===== src/rtl/cordic_pkg.sv =====
// Shared types and constants for the CORDIC iteration sequencer.
// Optional build macro used by the sequencer: CORDIC_SEQ_STATS_EN.
package cordic_pkg;

  typedef enum logic [1:0] {
    CIRC = 2'b00,
    LIN  = 2'b01,
    HYP  = 2'b10,
    RSVD = 2'b11
  } coord_sys_e;

  typedef enum logic [1:0] {
    IDLE = 2'd0,
    RUN  = 2'd1,
    DONE = 2'd2
  } seq_state_e;

  // First hyperbolic index that is executed twice; later ones follow k -> 3k+1.
  localparam int HYP_FIRST_REP = 4;

endpackage


===== src/rtl/cordic_rep_gen.sv =====
// Hyperbolic repeat-point tracker: holds the next index that must be issued
// twice (4, 13, 40, ...) and flags when the current index hits it.
module cordic_rep_gen
  import cordic_pkg::*;
#(
  parameter int ITER_W = 6
) (
  input  logic              clk,
  input  logic              rst,
  input  logic              load_i,
  input  logic              adv_i,
  input  logic [ITER_W-1:0] idx_i,
  output logic              hit_o
);

  logic [ITER_W-1:0] rep_pt_q, rep_pt_d;
  logic [ITER_W+1:0] next_w;

  // 3k+1 always fits in two extra bits; anything beyond the index range
  // saturates so the point simply becomes unreachable or the top index.
  assign next_w = ({2'b00, rep_pt_q} * (ITER_W+2)'(3)) + (ITER_W+2)'(1);

  // Next repeat point: reload on run start, step after each inserted repeat.
  always_comb begin
    rep_pt_d = rep_pt_q;
    if (load_i) begin
      rep_pt_d = ITER_W'(HYP_FIRST_REP);
    end else if (adv_i) begin
      if (|next_w[ITER_W+1:ITER_W]) rep_pt_d = {ITER_W{1'b1}};
      else                          rep_pt_d = next_w[ITER_W-1:0];
    end
  end

  // Repeat-point register.
  always_ff @(posedge clk) begin
    if (rst) rep_pt_q <= ITER_W'(HYP_FIRST_REP);
    else     rep_pt_q <= rep_pt_d;
  end

  assign hit_o = (idx_i == rep_pt_q);

endmodule


===== src/rtl/cordic_iter_seq.sv =====
// CORDIC iteration sequencer: issues one shift index per consumed step,
// inserting hyperbolic repeat iterations, with first/last/repeat flags
// and a one-cycle done pulse.
// Optional build macro: CORDIC_SEQ_STATS_EN adds run_cycles / rep_count.
//
// Handshake: iter_vld is high for every RUN cycle; a step is consumed on a
// rising clock edge where iter_vld && step_en. Without step_en all outputs
// hold, so the datapath may stall for any number of cycles.
module cordic_iter_seq
  import cordic_pkg::*;
#(
  parameter int ITER_W       = 6,
  parameter int N_ITER       = 16,
  parameter bit HYP_REP_EN_P = 1'b1
) (
  input  logic              clk,
  input  logic              rst,
  input  logic              start,
  input  logic [1:0]        coordinate_system_in,
  input  logic              step_en,
  output logic [ITER_W-1:0] iter_idx,
  output logic              iter_vld,
  output logic              iter_rep,
  output logic              iter_first,
  output logic              iter_last,
  output logic              busy,
  output logic              done,
  output logic              cfg_err,
  output logic [1:0]        mode_q,
`ifdef CORDIC_SEQ_STATS_EN
  output logic [ITER_W+3:0] run_cycles,
  output logic [3:0]        rep_count,
`endif
  output logic [1:0]        state_dbg_o
);

  localparam logic [ITER_W-1:0] LAST_IDX = ITER_W'(N_ITER - 1);

  seq_state_e        state_q, state_d;
  logic [ITER_W-1:0] idx_q, idx_d;
  logic              rep_q, rep_d;
  logic              first_q, first_d;
  logic              done_q, done_d;
  logic              cfg_err_q, cfg_err_d;
  logic [1:0]        mode_d;
  logic              rep_hit, rep_load, rep_adv;
  logic              at_rep, last_step;

  cordic_rep_gen #(.ITER_W(ITER_W)) u_rep_gen (
    .clk    (clk),
    .rst    (rst),
    .load_i (rep_load),
    .adv_i  (rep_adv),
    .idx_i  (idx_q),
    .hit_o  (rep_hit)
  );

  // The current index is a repeat point only for hyperbolic runs with repeats on.
  assign at_rep    = HYP_REP_EN_P && (mode_q == HYP) && rep_hit;
  assign last_step = (state_q == RUN) && (idx_q == LAST_IDX) && (!at_rep || rep_q);

  // Sequencer next-state: start/config check when idle, index advance in RUN.
  always_comb begin
    state_d   = state_q;
    idx_d     = idx_q;
    rep_d     = rep_q;
    first_d   = first_q;
    mode_d    = mode_q;
    done_d    = 1'b0;
    cfg_err_d = 1'b0;
    rep_load  = 1'b0;
    rep_adv   = 1'b0;
    case (state_q)
      IDLE, DONE: begin
        // DONE is a single cycle unless a restart is taken.
        state_d = IDLE;
        if (start) begin
          if (coordinate_system_in == RSVD) begin
            cfg_err_d = 1'b1;
          end else begin
            state_d  = RUN;
            mode_d   = coordinate_system_in;
            idx_d    = (coordinate_system_in == HYP) ? ITER_W'(1) : '0;
            rep_d    = 1'b0;
            first_d  = 1'b1;
            rep_load = 1'b1;
          end
        end
      end
      RUN: begin
        if (step_en) begin
          first_d = 1'b0;
          if (last_step) begin
            state_d = DONE;
            done_d  = 1'b1;
          end else if (at_rep && !rep_q) begin
            rep_d   = 1'b1;
            rep_adv = 1'b1;
          end else begin
            idx_d = idx_q + ITER_W'(1);
            rep_d = 1'b0;
          end
        end
      end
      default: state_d = IDLE;
    endcase
  end

  // Sequencer registers.
  always_ff @(posedge clk) begin
    if (rst) begin
      state_q   <= IDLE;
      idx_q     <= '0;
      rep_q     <= 1'b0;
      first_q   <= 1'b0;
      done_q    <= 1'b0;
      cfg_err_q <= 1'b0;
      mode_q    <= 2'b00;
    end else begin
      state_q   <= state_d;
      idx_q     <= idx_d;
      rep_q     <= rep_d;
      first_q   <= first_d;
      done_q    <= done_d;
      cfg_err_q <= cfg_err_d;
      mode_q    <= mode_d;
    end
  end

`ifdef CORDIC_SEQ_STATS_EN
  logic [ITER_W+3:0] run_cyc_q;
  logic [3:0]        rep_cnt_q;

  // Run statistics: cleared at run start, counting only while in RUN.
  always_ff @(posedge clk) begin
    if (rst) begin
      run_cyc_q <= '0;
      rep_cnt_q <= '0;
    end else if (rep_load) begin
      run_cyc_q <= '0;
      rep_cnt_q <= '0;
    end else begin
      if (state_q == RUN) run_cyc_q <= run_cyc_q + (ITER_W+4)'(1);
      if (rep_adv)        rep_cnt_q <= rep_cnt_q + 4'd1;
    end
  end

  assign run_cycles = run_cyc_q;
  assign rep_count  = rep_cnt_q;
`endif

  assign iter_idx    = idx_q;
  assign iter_vld    = (state_q == RUN);
  assign iter_rep    = rep_q;
  assign iter_first  = first_q;
  assign iter_last   = last_step;
  assign busy        = (state_q == RUN);
  assign done        = done_q;
  assign cfg_err     = cfg_err_q;
  assign state_dbg_o = state_q;

endmodule


===== config.mk =====
export PLATFORM = asap7
export DESIGN_NAME = cordic_iter_seq
export DESIGN_NICKNAME = d
export VERILOG_FILES = /design/src/rtl/cordic_pkg.sv /design/src/rtl/cordic_rep_gen.sv /design/src/rtl/cordic_iter_seq.sv
export SDC_FILE = /design/constraint.sdc
export NUM_CORES = 1
export LEC_CHECK = 0
export BUFFER_PORTS_ARGS = -buffer_cell BUFx2_ASAP7_75t_R
export CORE_UTILIZATION = 35
export CORNER = BC
export CTS_CLUSTER_DIAMETER = 8
export DETAILED_ROUTE_END_ITERATION = 8
export HOLD_SLACK_MARGIN = 5.0
export PLACE_DENSITY_LB_ADDON = 0.05
export SLEW_MARGIN = 0
export SYNTH_ARGS = -nofsm -noshare
export SYNTH_HDL_FRONTEND = slang
export SYNTH_SLANG_ARGS = --single-unit

===== constraint.sdc =====
# times in ps, capacitances in fF
create_clock -name clk -period 230 [get_ports clk]
set_input_delay 46 -clock clk [delete_from_list [all_inputs] [get_ports clk]]
set_output_delay 46 -clock clk [all_outputs]
set_load 10 [all_outputs]

===== asap7_excerpts/config.mk =====
# Some lines of asap7/config.mk
# The design's config.mk overrides what is set with ?=.
export DONT_USE_CELLS          = *x1p*_ASAP7* *xp*_ASAP7*
export DONT_USE_CELLS          += SDF* ICG*
export MIN_ROUTING_LAYER       ?= M2
export MIN_CLK_ROUTING_LAYER   ?= M4
export MAX_ROUTING_LAYER       ?= M7

===== asap7_excerpts/tech.lef =====
# Some lines of asap7/lef/asap7_tech_1x_201209.lef
LAYER M1
  TYPE ROUTING ;
  DIRECTION VERTICAL ;
  PITCH 0.036 ;
  WIDTH 0.018 ;
END M1
LAYER M2
  TYPE ROUTING ;
  DIRECTION HORIZONTAL ;
  WIDTH 0.018 ;
  PITCH 0.045 0.036 ;
END M2
LAYER M3
  TYPE ROUTING ;
  DIRECTION VERTICAL ;
  PITCH 0.036 ;
  WIDTH 0.018 ;
END M3
LAYER M4
  TYPE ROUTING ;
  DIRECTION HORIZONTAL ;
  PITCH 0.048 ;
  WIDTH 0.024 ;
END M4
LAYER M5
  TYPE ROUTING ;
  DIRECTION VERTICAL ;
  PITCH 0.048 ;
  WIDTH 0.024 ;
END M5
LAYER M6
  TYPE ROUTING ;
  DIRECTION HORIZONTAL ;
  PITCH 0.064 ;
  WIDTH 0.032 ;
END M6
LAYER M7
  TYPE ROUTING ;
  DIRECTION VERTICAL ;
  PITCH 0.064 ;
  WIDTH 0.032 ;
  TYPE ROUTING ;
  DIRECTION VERTICAL ;
END M7
# Some lines of asap7/lef/asap7sc7p5t_28_R_1x_220121a.lef
SITE asap7sc7p5t
  CLASS CORE ;
  SIZE 0.054 BY 0.270 ;
END asap7sc7p5t

===== asap7_excerpts/setRC.tcl =====
# Some lines of asap7/setRC.tcl
# Resistance in kohm and capacitance in fF, per um of wire. Final timing uses extracted values instead.
set_layer_rc -layer M2 -resistance 4.62311E-02 -capacitance 1.84542E-01
set_layer_rc -layer M3 -resistance 3.63251E-02 -capacitance 1.53955E-01
set_layer_rc -layer M4 -resistance 2.03083E-02 -capacitance 1.89434E-01
set_layer_rc -layer M5 -resistance 1.93005E-02 -capacitance 1.71593E-01
set_layer_rc -layer M6 -resistance 1.18619E-02 -capacitance 1.76146E-01
set_layer_rc -layer M7 -resistance 1.25311E-02 -capacitance 1.47030E-01
set_wire_rc -signal -resistance 3.23151E-02 -capacitance 1.73323E-01
set_wire_rc -clock -resistance 5.13971E-02 -capacitance 1.44549E-01

===== asap7_excerpts/cells.lib =====
/* Excerpt of the cell library that the flow read, with its values unchanged. It holds, for a
   selection of cell families, the type with the most instances after synthesis (run 1). Some cells
   of the worst setup path after synthesis (run 1) are included. Some of that path's arcs have their
   delay table, in full. All files have the units and conditions of the first. Everything else is
   left out. */
/* asap7/lib/NLDM/asap7sc7p5t_AO_RVT_FF_nldm_211120.lib.gz */
library (asap7sc7p5t_AO_RVT_FF_nldm_211120) {
  delay_model : table_lookup;
  capacitive_load_unit (1,ff);
  leakage_power_unit : "1pW";
  time_unit : "1ps";
  voltage_unit : "1V";
  nom_temperature : 0;
  nom_voltage : 0.77;
  operating_conditions (PVT_0P77V_0C) {
    process : 1;
    temperature : 0;
    voltage : 0.77;
  }
  cell (AOI21x1_ASAP7_75t_R) {
    area : 0.11664;
    leakage_power () {
      value : 80.7926;
    }
    pin (Y) {
      direction : output;
      function : "(!A1 * !B) + (!A2 * !B)";
    }
    pin (A1) {
      direction : input;
      capacitance : 1.23979;
    }
    pin (A2) {
      direction : input;
      capacitance : 1.08977;
    }
    pin (B) {
      direction : input;
      capacitance : 1.24162;
    }
  }
}
/* asap7/lib/NLDM/asap7sc7p5t_INVBUF_RVT_FF_nldm_220122.lib.gz */
library (asap7sc7p5t_INVBUF_RVT_FF_nldm_211120) {
  lu_table_template (delay_template_7x7_x1) {
    variable_1 : input_net_transition;
    variable_2 : total_output_net_capacitance;
  }
  cell (BUFx3_ASAP7_75t_R) {
    area : 0.08748;
    pin (Y) {
      direction : output;
      function : "A";
      timing () {
        related_pin : "A";
        timing_sense : positive_unate;
        timing_type : combinational;
        cell_fall (delay_template_7x7_x1) {
          index_1 ("5, 10, 20, 40, 80, 160, 320");
          index_2 ("1.44, 2.88, 5.76, 11.52, 23.04, 46.08, 92.16");
          values ( \
            "12.1753, 13.7857, 16.5021, 21.2998, 30.376, 48.2728, 83.9723", \
            "13.7892, 15.4008, 18.1104, 22.91, 31.9999, 49.9048, 85.5989", \
            "16.8735, 18.4813, 21.196, 26.0084, 35.091, 52.977, 88.6855", \
            "21.4569, 23.1935, 26.0286, 30.9357, 40.0614, 57.9568, 93.6266", \
            "27.9178, 29.7985, 32.795, 37.8172, 47.0131, 64.9496, 100.498", \
            "36.7644, 38.8452, 42.1467, 47.4446, 56.6964, 74.5096, 110.114", \
            "49.6091, 51.953, 55.6697, 61.3955, 71.0156, 88.8578, 124.479" \
          );
        }
      }
    }
    pin (A) {
      direction : input;
      capacitance : 0.693513;
    }
  }
  cell (INVx1_ASAP7_75t_R) {
    area : 0.04374;
    leakage_power () {
      value : 32.6162;
    }
    pin (Y) {
      direction : output;
      function : "!A";
    }
    pin (A) {
      direction : input;
      capacitance : 0.683716;
    }
  }
  cell (INVx2_ASAP7_75t_R) {
    area : 0.05832;
    pin (Y) {
      direction : output;
      function : "!A";
      timing () {
        related_pin : "A";
        timing_sense : negative_unate;
        timing_type : combinational;
        cell_fall (delay_template_7x7_x1) {
          index_1 ("5, 10, 20, 40, 80, 160, 320");
          index_2 ("1.44, 2.88, 5.76, 11.52, 23.04, 46.08, 92.16");
          values ( \
            "4.47426, 6.20442, 9.5891, 16.3103, 29.6125, 56.3383, 109.688", \
            "5.5889, 7.70026, 11.1566, 17.8942, 31.1912, 57.9566, 111.218", \
            "7.02784, 9.84565, 14.151, 21.0103, 34.3626, 60.9401, 114.352", \
            "8.81972, 12.6278, 18.3764, 26.9845, 40.8532, 67.3162, 120.692", \
            "10.8972, 15.9492, 23.5895, 35.3561, 52.8341, 80.2448, 133.61", \
            "13.0908, 19.7824, 30.0078, 45.5245, 69.041, 104.484, 160.105", \
            "14.6247, 23.7224, 37.5652, 58.4144, 90.0868, 136.842, 207.862" \
          );
        }
      }
    }
    pin (A) {
      direction : input;
      capacitance : 1.32045;
    }
  }
}
/* asap7/lib/NLDM/asap7sc7p5t_SIMPLE_RVT_FF_nldm_211120.lib.gz */
library (asap7sc7p5t_SIMPLE_RVT_FF_nldm_250407) {
  cell (AND4x1_ASAP7_75t_R) {
    area : 0.10206;
    cell_leakage_power : 60.849;
    leakage_power () {
      value : 60.849;
    }
    pin (Y) {
      direction : output;
      function : "(A * B * C * D)";
    }
    pin (A) {
      direction : input;
      capacitance : 0.65759;
    }
    pin (B) {
      direction : input;
      capacitance : 0.613859;
    }
    pin (C) {
      direction : input;
      capacitance : 0.612111;
    }
    pin (D) {
      direction : input;
      capacitance : 0.630056;
    }
  }
  cell (NAND2x1_ASAP7_75t_R) {
    area : 0.08748;
    cell_leakage_power : 73.0228;
    leakage_power () {
      value : 73.0228;
    }
    pin (Y) {
      direction : output;
      function : "(!A) + (!B)";
    }
    pin (A) {
      direction : input;
      capacitance : 1.07898;
    }
    pin (B) {
      direction : input;
      capacitance : 1.08055;
    }
  }
}
/* asap7/lib/NLDM/asap7sc7p5t_SEQ_RVT_FF_nldm_220123.lib */
library (asap7sc7p5t_SEQ_RVT_FF_nldm_220123) {
  cell (DFFHQNx1_ASAP7_75t_R) {
    area : 0.2916;
    leakage_power () {
      value : 150.698;
    }
    pin (QN) {
      direction : output;
      function : "IQN";
    }
    pin (CLK) {
      direction : input;
      capacitance : 0.52201;
    }
    pin (D) {
      direction : input;
      capacitance : 0.62135;
    }
    ff (IQN,IQNN) {
      clocked_on : "CLK";
      next_state : "!D";
    }
  }
}

The excerpt's cells in the synthesized netlist (run 1):

Cells by type
* INVx1: count 22, area of all instances 0.962 sq um
* DFFHQNx1: count 20, area of all instances 5.832 sq um
* AOI21x1: count 9, area of all instances 1.050 sq um
* NAND2x1: count 8, area of all instances 0.700 sq um
* AND4x1: count 6, area of all instances 0.612 sq um
* BUFx3: count 3, area of all instances 0.262 sq um
* INVx2: count 1, area of all instances 0.058 sq um
* types not in the excerpt (32): count 83, area of all instances 10.410 sq um
* total: count 152, area of all instances 19.887 sq um

Slew, load and delay along the worst setup path after synthesis (run 1):

OpenSTA, ideal clock, no wires.

* kind: reg-to-output
* launch clock arrival: 0.0 ps

Arc by arc
* DFFHQNx1: arc CLK->QN, edge in and out rise->rise, slew at the input 0.0 ps, output load 4.28 fF, arc delay 45.4 ps, output arrival 45.4 ps
* INVx2: arc A->Y, edge in and out rise->fall, slew at the input 33.7 ps, output load 13.01 fF, arc delay 26.9 ps, output arrival 72.3 ps
* NAND2x1: arc A->Y, edge in and out fall->rise, slew at the input 37.4 ps, output load 3.53 fF, arc delay 26.0 ps, output arrival 98.3 ps
* INVx1: arc A->Y, edge in and out rise->fall, slew at the input 31.8 ps, output load 1.25 fF, arc delay 11.0 ps, output arrival 109.3 ps
* BUFx3: arc A->Y, edge in and out fall->fall, slew at the input 13.4 ps, output load 7.77 fF, arc delay 20.8 ps, output arrival 130.1 ps
* BUFx3: arc A->Y, edge in and out fall->fall, slew at the input 16.0 ps, output load 17.24 fF, arc delay 29.3 ps, output arrival 159.4 ps
* BUFx2: arc A->Y, edge in and out fall->fall, slew at the input 31.3 ps, output load 10.00 fF, arc delay 32.1 ps, output arrival 191.5 ps

* data arrival time: 191.5 ps
* required time: 184.0 ps
* setup slack: -7.5 ps

==> flow_metrics.py, run 1 <==
metrics = {
    "setup_path": {
        "crit_fanout": 5,
        "worst_r2r_startpoint": "iter_idx[3]$_SDFFE_PP0P_",
        "crit_chain": "XNOR2x2 > AND5x2 > NAND2x2 > AND2x4 > BUFx6f",
        "rr_worst_depth": 6,
        "end_kind": "primary output",
        "max_stage_delay_ps": 53,
        "critPathBufInv": 1,
        "crit_family": "simple AND/OR/NAND/NOR gates",
        "crit_required_ps": 184,
        "arrival_ps": 186,
        "cp-start-kind": "register",
        "reg2reg_slack_ps": 22,
        "cpMaxStageDelayCell": "DFFHQNx2",
        "r2r-end": "iter_idx[4]$_SDFFE_PP0P_",
        "crit_type": "reg -> out",
    },
    "floorplan": {
        "core-area_sq_um": 54.72,
        "fp.dieH_microns": 9.537,
        "top_level_ports": 23,
        "die_width_microns": 9.537,
        "initial_core_util_pct": 36.34,
        "rows": 27,
        "die-area_sq_um": 90.95,
    },
    "place": {
        "gp_congestion": 0.5119,
        "hpwl_microns": 320.3,
        "io_buffers": 22,
    },
    "grt": {
        "grt_pass1_vias": 1397,
        "grtUsagem2_pct": 14.03,
        "grt-ovfl-total": 0,
        "gr-max-usage-layer": "M2",
        "grt_max_degree": 21,
        "grt_first_pass_wirelength_microns": 676,
        "m3_usage_pct": 11.08,
        "grt_usage_pct": 5.952,
        "grt_use_m4_pct": 2.021,
    },
    "final_layout": {
        "fill_cells": 309,
        "diodes": 0,
        "synthToLayoutAreaGrowth_pct": 22.51,
        "nNetsFinal": 195,
        "register_area_sq_um": 5.890,
        "multi_input_area_sq_um": 12.25,
        "drive_gt1_share_pct": 45.70,
    },
    "synth": {
        "syn_area_sq_um": 19.89,
        "ys_types": 39,
        "syn_inst": 152,
        "synthDominantCellAreaShare_pct": 29.33,
        "ys_seq_elements": 20,
        "ys.flop_type": "DFFHQNx1",
        "synth_area_leaders": "DFFHQNx1 (29%), AOI21x1 (5.3%), INVx1 (4.8%), AO211x2 (4.7%), XOR2x2 (4.0%)",
        "yosysWarnings": 1,
        "yosysSeqAreaShare_pct": 29.33,
        "synth_fp_nets": 159,
        "yosys.area.top_type": "DFFHQNx1",
        "synth_async_sr_flop_share_pct": 0,
        "avgSynthCellArea_sq_um": 0.1308,
    },
    "sta": {
        "fin_worst_skew_ps": 2.536,
        "tightest_slew_ps": 65.55,
        "setup_viol": 1,
        "drv_slew": 0,
        "fin_crit_sh_pct": 100.8,
        "max_slew_margin_pct": 79.52,
        "period_needed_ps": 231.9,
        "rsz0062_at_grt": "yes",
        "fmax_mhz": 4313,
        "finalHoldViolCount": 0,
        "worst_slack_ps": -1.874,
        "tns_ps": -1.874,
    },
    "detailed_routing": {
        "ant_nets": 0,
        "drc_errors": 0,
        "drt_iter0_drc": 29,
        "viasPerCell": 6.213,
        "drtPass1Iterations": 3,
        "wl_per_cell_microns": 1.763,
        "via_count": 1491,
        "wl_microns": 423,
    },
    "power": {
        "cellPowerDensity_nw_per_um2": 11000,
        "p_switching_uw": 89.26,
        "p_clk_share_pct": 21.9,
        "swShare_pct": 33.30,
        "leakagePower_uw": 0.01572,
        "comb_power_share_pct": 26.6,
        "p_total_uw": 268.0,
        "internal-power_uw": 178.7,
        "power.share.sequential_pct": 51.5,
        "vdd_ir_drop_max_uv": 2380,
    },
    "clock_tree": {
        "clk_pin_slew_worst_paths_ps": 25,
        "cts_buffers": 3,
        "clock_sinks": 20,
        "cts_tree": "built",
        "cts_root_buffer": "BUFx2",
        "clockBufferDepth": 2,
        "clk_latency_ps": 34,
        "cts_hold_buffers": 0,
        "htree_num_levels": 1,
    },
    "outcome": {
        "violations": "negative setup slack",
        "status": "complete, but fails checks",
    },
    "flow_run": {
        "maxCapViolCount": 0,
    },
    "min_path": {
        "min_from": "rst",
        "holdPathEnd": "iter_first$_SDFFE_PP0P_",
        "hold_class": "in -> reg",
        "whs_path_depth": 2,
    },
}
cells by family after synthesis:
| kind of cell | after synthesis | share of synthesized area, % |
|---|---|---|
| compound gates | 43 | 28.67 |
| xor+xnor | 10 | 8.138 |
| fa+ha+maj | 1 | 1.026 |
| buf+inv | 33 | 9.971 |
| flops | 20 | 29.33 |
| simple gates | 45 | 22.87 |
synthesized netlist by cell type (2+ instances only):
library cell,number
BUFx2,4
AO21x1,8
AO33x2,2
AO211x2,4
NOR2x1,5
OR3x1,4
AND3x1,6
XOR2x2,5
OA21x2,3
OR4x1,4
AND2x2,4
OAI21x1,3
INVx1,22
AOI211x1,2
AOI21x1,9
NAND2x1,8
NOR3x1,2
XNOR2x2,4
AO32x1,2
BUFx6f,2
AND4x1,6
OA211x2,5
BUFx3,3
DFFHQNx1,20
power groups by stage:
| stage | Clock [uW] | Sequential [uW] | Combinational [uW] |
|---|---|---|---|
| 2_1_floorplan | 0 | 143 | 55.5 |
| 4_1_cts | 59.4 | 138 | 71.1 |
| 6_report | 58.8 | 138 | 71.3 |
| 5_1_grt | 63.3 | 138 | 73.7 |
| 3_5_place_dp | 0 | 144 | 67.1 |
| 3_3_place_gp | 0 | 144 | 67.2 |
cells in the final DEF, fill, tap and decap left out, types with 2 or more instances in the layout:
cell       n
AND4x1     6
AO21x1     8
DFFHQNx1  16
BUFx3     20
AND2x2     3
XNOR2x2    4
INVx1     22
OAI21x1    3
BUFx2     22
OR3x1      4
AOI211x1   2
NAND2x2    2
AND3x1     6
OA21x2     3
NAND2x1    6
AO211x2    4
AO32x1     2
OA211x2    5
AO33x2     2
NOR3x1     2
OR4x1      4
DFFHQNx2   4
AOI21x1    9
NOR2x1     5
XOR2x2     5
flip-flops by register name, summed over array words and instances (netlist names):
signal	flops
iter_idx	6
mode_q	2
u_rep_gen.rep_pt_q	6
state_dbg_o	2
done	1
cfg_err	1
iter_rep	1
iter_first	1
worst reg2reg max path, stage delays in order (launching register included):
cell and delay [ps]:
DFFHQNx1 50, OR4x1 35, NOR3x1 12, BUFx3 16, AO21x1 35, AO211x2 31, AO33x2 22
through the flow:
step | std cells | setup slack [ps] | hold WS, ps | instance area, sq um | util (%)
after floorplan | 152 | 2.482 | 44.18 | 19.92 | -
after global placement | 227 | 18.57 | 45.68 | 22.91 | 41.86
after detailed placement | 227 | 15.96 | 46.12 | 22.91 | 41.86
after CTS | 239 | -1.899 | 24.56 | 24.22 | 44.26
after global routing | 240 | -6.791 | 23.51 | 24.36 | 44.52
final | 240 | -1.874 | 24.95 | 24.36 | 44.52
cell type report:
class	count	share of cell area (%)
tap	54	6.463
timing repair buffer	41	13.94
sequential	20	24.18
inverter	23	4.249
multi-input combinational	99	50.27
clock buffer	3	0.8977
worst max-delay path by stage:
stage | from | endpoint | slack [ps] | depth (start not counted)
after floorplan | state_dbg_o[0]$_SDFFE_PP0P_ | iter_vld | 2 | 6
after global placement | iter_idx[0]$_SDFFE_PP0P_ | iter_last | 19 | 5
after detailed placement | iter_idx[0]$_SDFFE_PP0P_ | iter_last | 16 | 5
after CTS | iter_idx[5]$_SDFFE_PP0P_ | iter_last | -2 | 5
after global routing | u_rep_gen.rep_pt_q[5]$_SDFFE_PP0P_ | iter_last | -7 | 5
final | iter_idx[4]$_SDFFE_PP0P_ | iter_last | -2 | 5
what timing repair did:
| action | in CTS | in global routing |
|---|---|---|
| setup endpoints to repair | 3 | 3 |
| gates resized for setup | 12 | 1 |
| setup buffers | 9 | 1 |
| pin swaps | 7 | 0 |
metal layers:
layer / up-vias / part of all wire (%) / routed length [microns]
M1: 602 / - / -
M2: 820 / 43 / 184
M7: - / 0 / 0
M5: 0 / 2.4 / 10
M3: 58 / 46 / 195
M4: 11 / 7.6 / 32
M6: 0 / 0 / 0
Power figures use the tool's default switching activity.
==> run 2, diff against run 1 <==
--- a/config.mk
+++ b/config.mk
@@ -6,7 +6,7 @@
 export NUM_CORES = 1
 export LEC_CHECK = 0
 export BUFFER_PORTS_ARGS = -buffer_cell BUFx2_ASAP7_75t_R
-export CORE_UTILIZATION = 35
+export CORE_UTILIZATION = 40
 export CORNER = BC
 export CTS_CLUSTER_DIAMETER = 8
 export DETAILED_ROUTE_END_ITERATION = 8
==> run 2 against run 1 <==
The flow still finishes with violations (negative setup slack). Core utilization increased by 7.4 points. Worst hold slack got worse by 0.99 ps. Combinational power increased by 0.7%. Routed wire length decreased by 2.6%. Sequential share of layout area decreased by 0.33 points. Global-route usage increased by 0.56 points. Power increased by 3.0%. Cell area increased by 0.90%. Worst setup slack got worse by 3.1 ps. Clock power increased by 13%.
==> flow_metrics.py, run 2 (synthesis gave the netlist of run 1 again) <==
metrics = {
    "outcome": {
        "status": "complete, but fails checks",
        "violations": "negative setup slack",
    },
    "place": {
        "io_buffers": 22,
        "placed_cells": 224,
        "hpwl_microns": 311.6,
        "gp_congestion": 0.5015,
    },
    "grt": {
        "grt_pass1_vias": 1418,
        "grt-ovfl-total": 0,
        "grt_first_pass_wirelength_microns": 655,
        "grt_usage_pct": 6.514,
        "grt_max_degree": 21,
    },
    "sta": {
        "period_needed_ps": 234.9,
        "fin_crit_sh_pct": 102.2,
        "fin_worst_skew_ps": 3.799,
        "worst_slack_ps": -4.948,
        "fmax_mhz": 4256,
        "drv_slew": 0,
        "max_slew_margin_pct": 78.06,
        "finalHoldViolCount": 0,
        "tightest_slew_ps": 70.20,
        "rsz0062_at_grt": "yes",
        "setup_viol": 1,
    },
    "clock_tree": {
        "clockBufferDepth": 2,
        "cts_hold_buffers": 0,
        "cts_tree": "built",
        "htree_num_levels": 1,
        "clk_pin_slew_worst_paths_ps": 30,
        "clk_latency_ps": 36,
        "clock_sinks": 20,
        "cts_root_buffer": "BUFx2",
        "cts_buffers": 3,
    },
    "floorplan": {
        "die_width_microns": 9.051,
        "die-area_sq_um": 81.92,
        "core-area_sq_um": 47.39,
        "top_level_ports": 23,
        "initial_core_util_pct": 41.97,
        "rows": 25,
        "fp.dieH_microns": 9.051,
    },
    "detailed_routing": {
        "drc_errors": 0,
        "ant_nets": 0,
        "wl_m4_microns": 29,
        "wl_microns": 412,
        "wl_per_cell_microns": 1.731,
        "via_count": 1538,
        "viasPerCell": 6.462,
        "drt_iter0_drc": 18,
        "drt-m2-wl_microns": 168,
        "drtPass1Iterations": 3,
        "wl_m3_microns": 202,
    },
    "setup_path": {
        "crit_required_ps": 184,
        "crit_type": "reg -> out",
        "cp-start-kind": "register",
        "crit_fanout": 4,
        "arrival_ps": 189,
        "end_kind": "primary output",
    },
    "power": {
        "cellPowerDensity_nw_per_um2": 11230,
        "leakagePower_uw": 0.01614,
        "vdd_ir_drop_max_uv": 2273,
    },
    "flow_run": {
        "maxCapViolCount": 0,
    },
    "final_layout": {
        "nNetsFinal": 196,
        "utilization_pct": 51.88,
        "diodes": 0,
        "final_cells": 238,
        "drive_gt1_share_pct": 45.21,
        "synthToLayoutAreaGrowth_pct": 23.61,
        "final_cell_mix": "INVx1 (22), BUFx2 (22), BUFx3 (19)",
    },
    "min_path": {
        "hold_class": "in -> reg",
    },
}
==> run 2: changes by cell type in the layout (fill, tap and decap cells not counted), sizes merged <==
| cell | previous run | this run |
|---|---|---|
| BUF | 44 | 45 |
| INV | 23 | 24 |
==> run 2: layout make-up <==
class / count / area (sq um)
clock buffers: 3 / 0.2187
flip-flops and latches: 20 / 5.861
clock inverters: 1 / 0.07290
repair buffers: 42 / 3.689
inverters: 23 / 1.035
well taps: 50 / 1.458
fillers: 258 / 22.80
multi-input cells: 99 / 12.25
==> run 2: per-stage QoR <==
| stage | setup WS, ps | total power [uW] | cell area [sq um] | TNS, ps | hold WS [ps] |
|---|---|---|---|---|---|
| after floorplan | 2.482 | 198.8 | 19.92 | 0 | 44.18 |
| after global placement | 18.89 | 211.2 | 22.88 | 0 | 45.67 |
| after detailed placement | 17.26 | 211.1 | 22.88 | 0 | 46.56 |
| after CTS | -4.247 | 274.7 | 24.30 | -10.97 | 23.46 |
| after global routing | -13.51 | 283.3 | 24.58 | -19.62 | 23.47 |
| final | -4.948 | 276.2 | 24.58 | -4.948 | 23.96 |
==> run 2: where the power goes <==
group / total [uW] / internal [uW] / switching (uW)
Clock: 66.5 / 20.3 / 46.2
Sequential: 138 / 135 / 2.95
Combinational: 71.8 / 26.2 / 45.5
Total: 276 / 181 / 94.7
==> run 2: repair_timing <==
item | 4_1_cts | 5_1_grt
gates resized for setup | 9 | 6
setup buffers | 9 | 1
endpoints found under the setup margin | 3 | 6
pin swaps | 6 | 3
hold endpoints to repair | 0 | 0
gates cloned | 0 | 0
==> run 2: metal layers <==
metal  vias up  GRT usage, %  share of wire, %
M1         605             -                 -
M2         847         14.40                41
M3          72         13.04                49
M4          14         2.482               7.0
M5           0         1.732               2.9
M6           0             0                 0
M7           -             0                 0
==> run 2: worst max-delay path, stage by stage, from the launching register on <==
cell and delay (ps):
DFFHQNx1 51, OR4x1 38, NOR3x1 13, AND2x2 18, AND2x4 16, BUFx12f 14
==> run 2: final timing paths <==
path                                  from                  endpoint  slack [ps]  depth (start not counted)
setup / recovery  iter_idx[1]$_SDFFE_PP0P_                 iter_last          -5                          5
hold / removal                         rst   iter_first$_SDFFE_PP0P_          24                          2
setup reg to reg  iter_idx[1]$_SDFFE_PP0P_  iter_idx[4]$_SDFFE_PP0P_           3                          7
hold reg to reg    iter_first$_SDFFE_PP0P_   iter_first$_SDFFE_PP0P_          47                          2
==> run 3, diff against run 2 <==
--- a/config.mk
+++ b/config.mk
@@ -6,11 +6,10 @@
 export NUM_CORES = 1
 export LEC_CHECK = 0
 export BUFFER_PORTS_ARGS = -buffer_cell BUFx2_ASAP7_75t_R
-export CORE_UTILIZATION = 40
+export CORE_UTILIZATION = 57
 export CORNER = BC
 export CTS_CLUSTER_DIAMETER = 8
 export DETAILED_ROUTE_END_ITERATION = 8
-export HOLD_SLACK_MARGIN = 5.0
 export PLACE_DENSITY_LB_ADDON = 0.05
 export SLEW_MARGIN = 0
 export SYNTH_ARGS = -nofsm -noshare
==> run 3 against run 2 <==
Register-to-register slack gained 21 ps. Sequential share of layout area grew 0.62 points. Critical endpoint unchanged. Worst setup slack better by 3.9 ps. Global-route usage increased by 2.0 points. Clock skew down 0.53 ps. The run still ends with negative setup slack unresolved.
==> flow_metrics.py, run 3 (synthesis gave the netlist of run 1 again) <==
metrics = {
    "clock_tree": {
        "clock_sinks": 20,
        "clockBufferDepth": 2,
        "clk_latency_ps": 35,
        "cts_root_buffer": "BUFx2",
        "cts_buffers": 3,
        "cts_tree": "built",
        "htree_num_levels": 1,
        "cts_hold_buffers": 0,
        "clk_pin_slew_worst_paths_ps": 28,
    },
    "place": {
        "placed_cells": 214,
        "gp_congestion": 0.4929,
        "hpwl_microns": 304.9,
        "place_area_sq_um": 22.47,
        "io_buffers": 22,
    },
    "setup_path": {
        "worst_r2r_startpoint": "iter_idx[3]$_SDFFE_PP0P_",
        "crit_required_ps": 184,
        "reg2reg_slack_ps": 25,
        "rr_worst_depth": 6,
        "crit_type": "reg -> out",
        "critPathLaunch": "iter_idx[4]$_SDFFE_PP0P_",
        "end_kind": "primary output",
        "crit_path_end": "iter_last",
        "cp-start-kind": "register",
        "r2r-end": "iter_idx[3]$_SDFFE_PP0P_",
        "arrival_ps": 185,
        "crit_fanout": 5,
    },
    "sta": {
        "finalHoldViolCount": 0,
        "max_slew_margin_pct": 78.04,
        "drv_slew": 0,
        "rsz0062_at_grt": "yes",
        "tightest_slew_ps": 70.28,
        "fmax_mhz": 4328,
        "setup_viol": 1,
        "period_needed_ps": 231.1,
        "worst_slack_ps": -1.077,
        "fin_worst_skew_ps": 3.265,
        "fin_crit_sh_pct": 100.5,
    },
    "outcome": {
        "violations": "negative setup slack",
        "status": "complete, but fails checks",
    },
    "detailed_routing": {
        "wl_microns": 400,
        "viasPerCell": 6.713,
        "via_count": 1544,
        "drtPass1Iterations": 2,
        "drt_iter0_drc": 9,
        "ant_nets": 0,
        "drc_errors": 0,
        "wl_per_cell_microns": 1.739,
    },
    "grt": {
        "grt_first_pass_wirelength_microns": 659,
        "grt_pass1_vias": 1470,
        "grt_max_degree": 21,
        "grt-ovfl-total": 0,
        "grt_usage_pct": 8.543,
    },
    "final_layout": {
        "synthToLayoutAreaGrowth_pct": 21.99,
        "register_area_sq_um": 5.934,
        "final_cells": 230,
        "drive_gt1_share_pct": 47.87,
        "final_cell_mix": "INVx1 (22), BUFx2 (22), BUFx3 (21)",
        "nNetsFinal": 196,
        "diodes": 0,
        "fill_cells": 170,
        "multi_input_area_sq_um": 12.25,
        "fin_area_sq_um": 24.26,
    },
    "floorplan": {
        "top_level_ports": 23,
        "core-area_sq_um": 33.07,
        "fp.dieH_microns": 7.906,
        "rows": 21,
        "die-area_sq_um": 62.50,
        "initial_core_util_pct": 60.14,
        "die_width_microns": 7.906,
    },
    "min_path": {
        "hold_class": "in -> reg",
        "min_from": "rst",
    },
    "power": {
        "vdd_ir_drop_max_uv": 6449,
        "leakagePower_uw": 0.01625,
        "cellPowerDensity_nw_per_um2": 11550,
    },
    "flow_run": {
        "maxCapViolCount": 0,
    },
}
[run 3: cell types whose count changed in the layout (fill, tap and decap cells not counted), sizes merged]
cell / previous run / this run
BUF: 45 / 46
INV: 24 / 23
[run 3: what timing repair did]
action	in CTS	in global routing
endpoints found under the setup margin	3	3
cloned	0	0
pin swaps	8	0
gates resized for setup	14	2
setup buffers	12	0
[run 3: final cells by class]
cell class,instances,area share [%]
multi-input combinational,99,50.48
sequential,20,24.46
timing repair buffer,42,14.36
tap,42,5.048
inverter,23,4.267
clock buffer,4,1.382
[run 3: power by group]
part	switching [uW]	internal, uW	leakage, uW
combinational	45.3	25.5	0.0125
sequential	2.80	135	0.00355
clock	43.3	28.2	0.000217
[run 3: critical path, stage by stage (launching register included)]
cell and delay, ps:
DFFHQNx2 54, XNOR2x2 25, AND5x2 30, NAND2x2 8, AND2x4 16, BUFx6f 16
[run 3: worst min-delay path by stage]
stage | cells past startpoint | to | slack (ps)
5_1_grt | 2 | iter_first$_SDFFE_PP0P_ | 24
3_3_place_gp | 2 | iter_first$_SDFFE_PP0P_ | 45
3_5_place_dp | 2 | iter_first$_SDFFE_PP0P_ | 46
2_1_floorplan | 2 | iter_first$_SDFFE_PP0P_ | 44
4_1_cts | 2 | iter_first$_SDFFE_PP0P_ | 24
6_report | 2 | iter_first$_SDFFE_PP0P_ | 25
[run 3: metal layers]
| layer | up-vias | wire length [microns] | track usage (%) |
|---|---|---|---|
| M6 | 0 | 0 | 0 |
| M2 | 828 | 150 | 18.50 |
| M5 | 0 | 9 | 2.429 |
| M3 | 98 | 201 | 18.39 |
| M4 | 13 | 38 | 2.066 |
| M7 | - | 0 | 0 |
| M1 | 605 | - | - |
[run 3: stage by stage]
stage | setup TNS (ps) | util, % | hold WS, ps | power (uW) | setup WS, ps
2_1_floorplan | 0 | - | 44.18 | 198.8 | 2.482
3_3_place_gp | 0 | 67.95 | 45.47 | 209.2 | 17.86
3_5_place_dp | 0 | 67.95 | 45.72 | 209.9 | 15.22
4_1_cts | 0 | 73.15 | 23.55 | 279.7 | 0.2467
5_1_grt | -5.092 | 73.37 | 23.58 | 287.7 | -5.092
6_report | -1.077 | 73.37 | 24.51 | 280.2 | -1.077
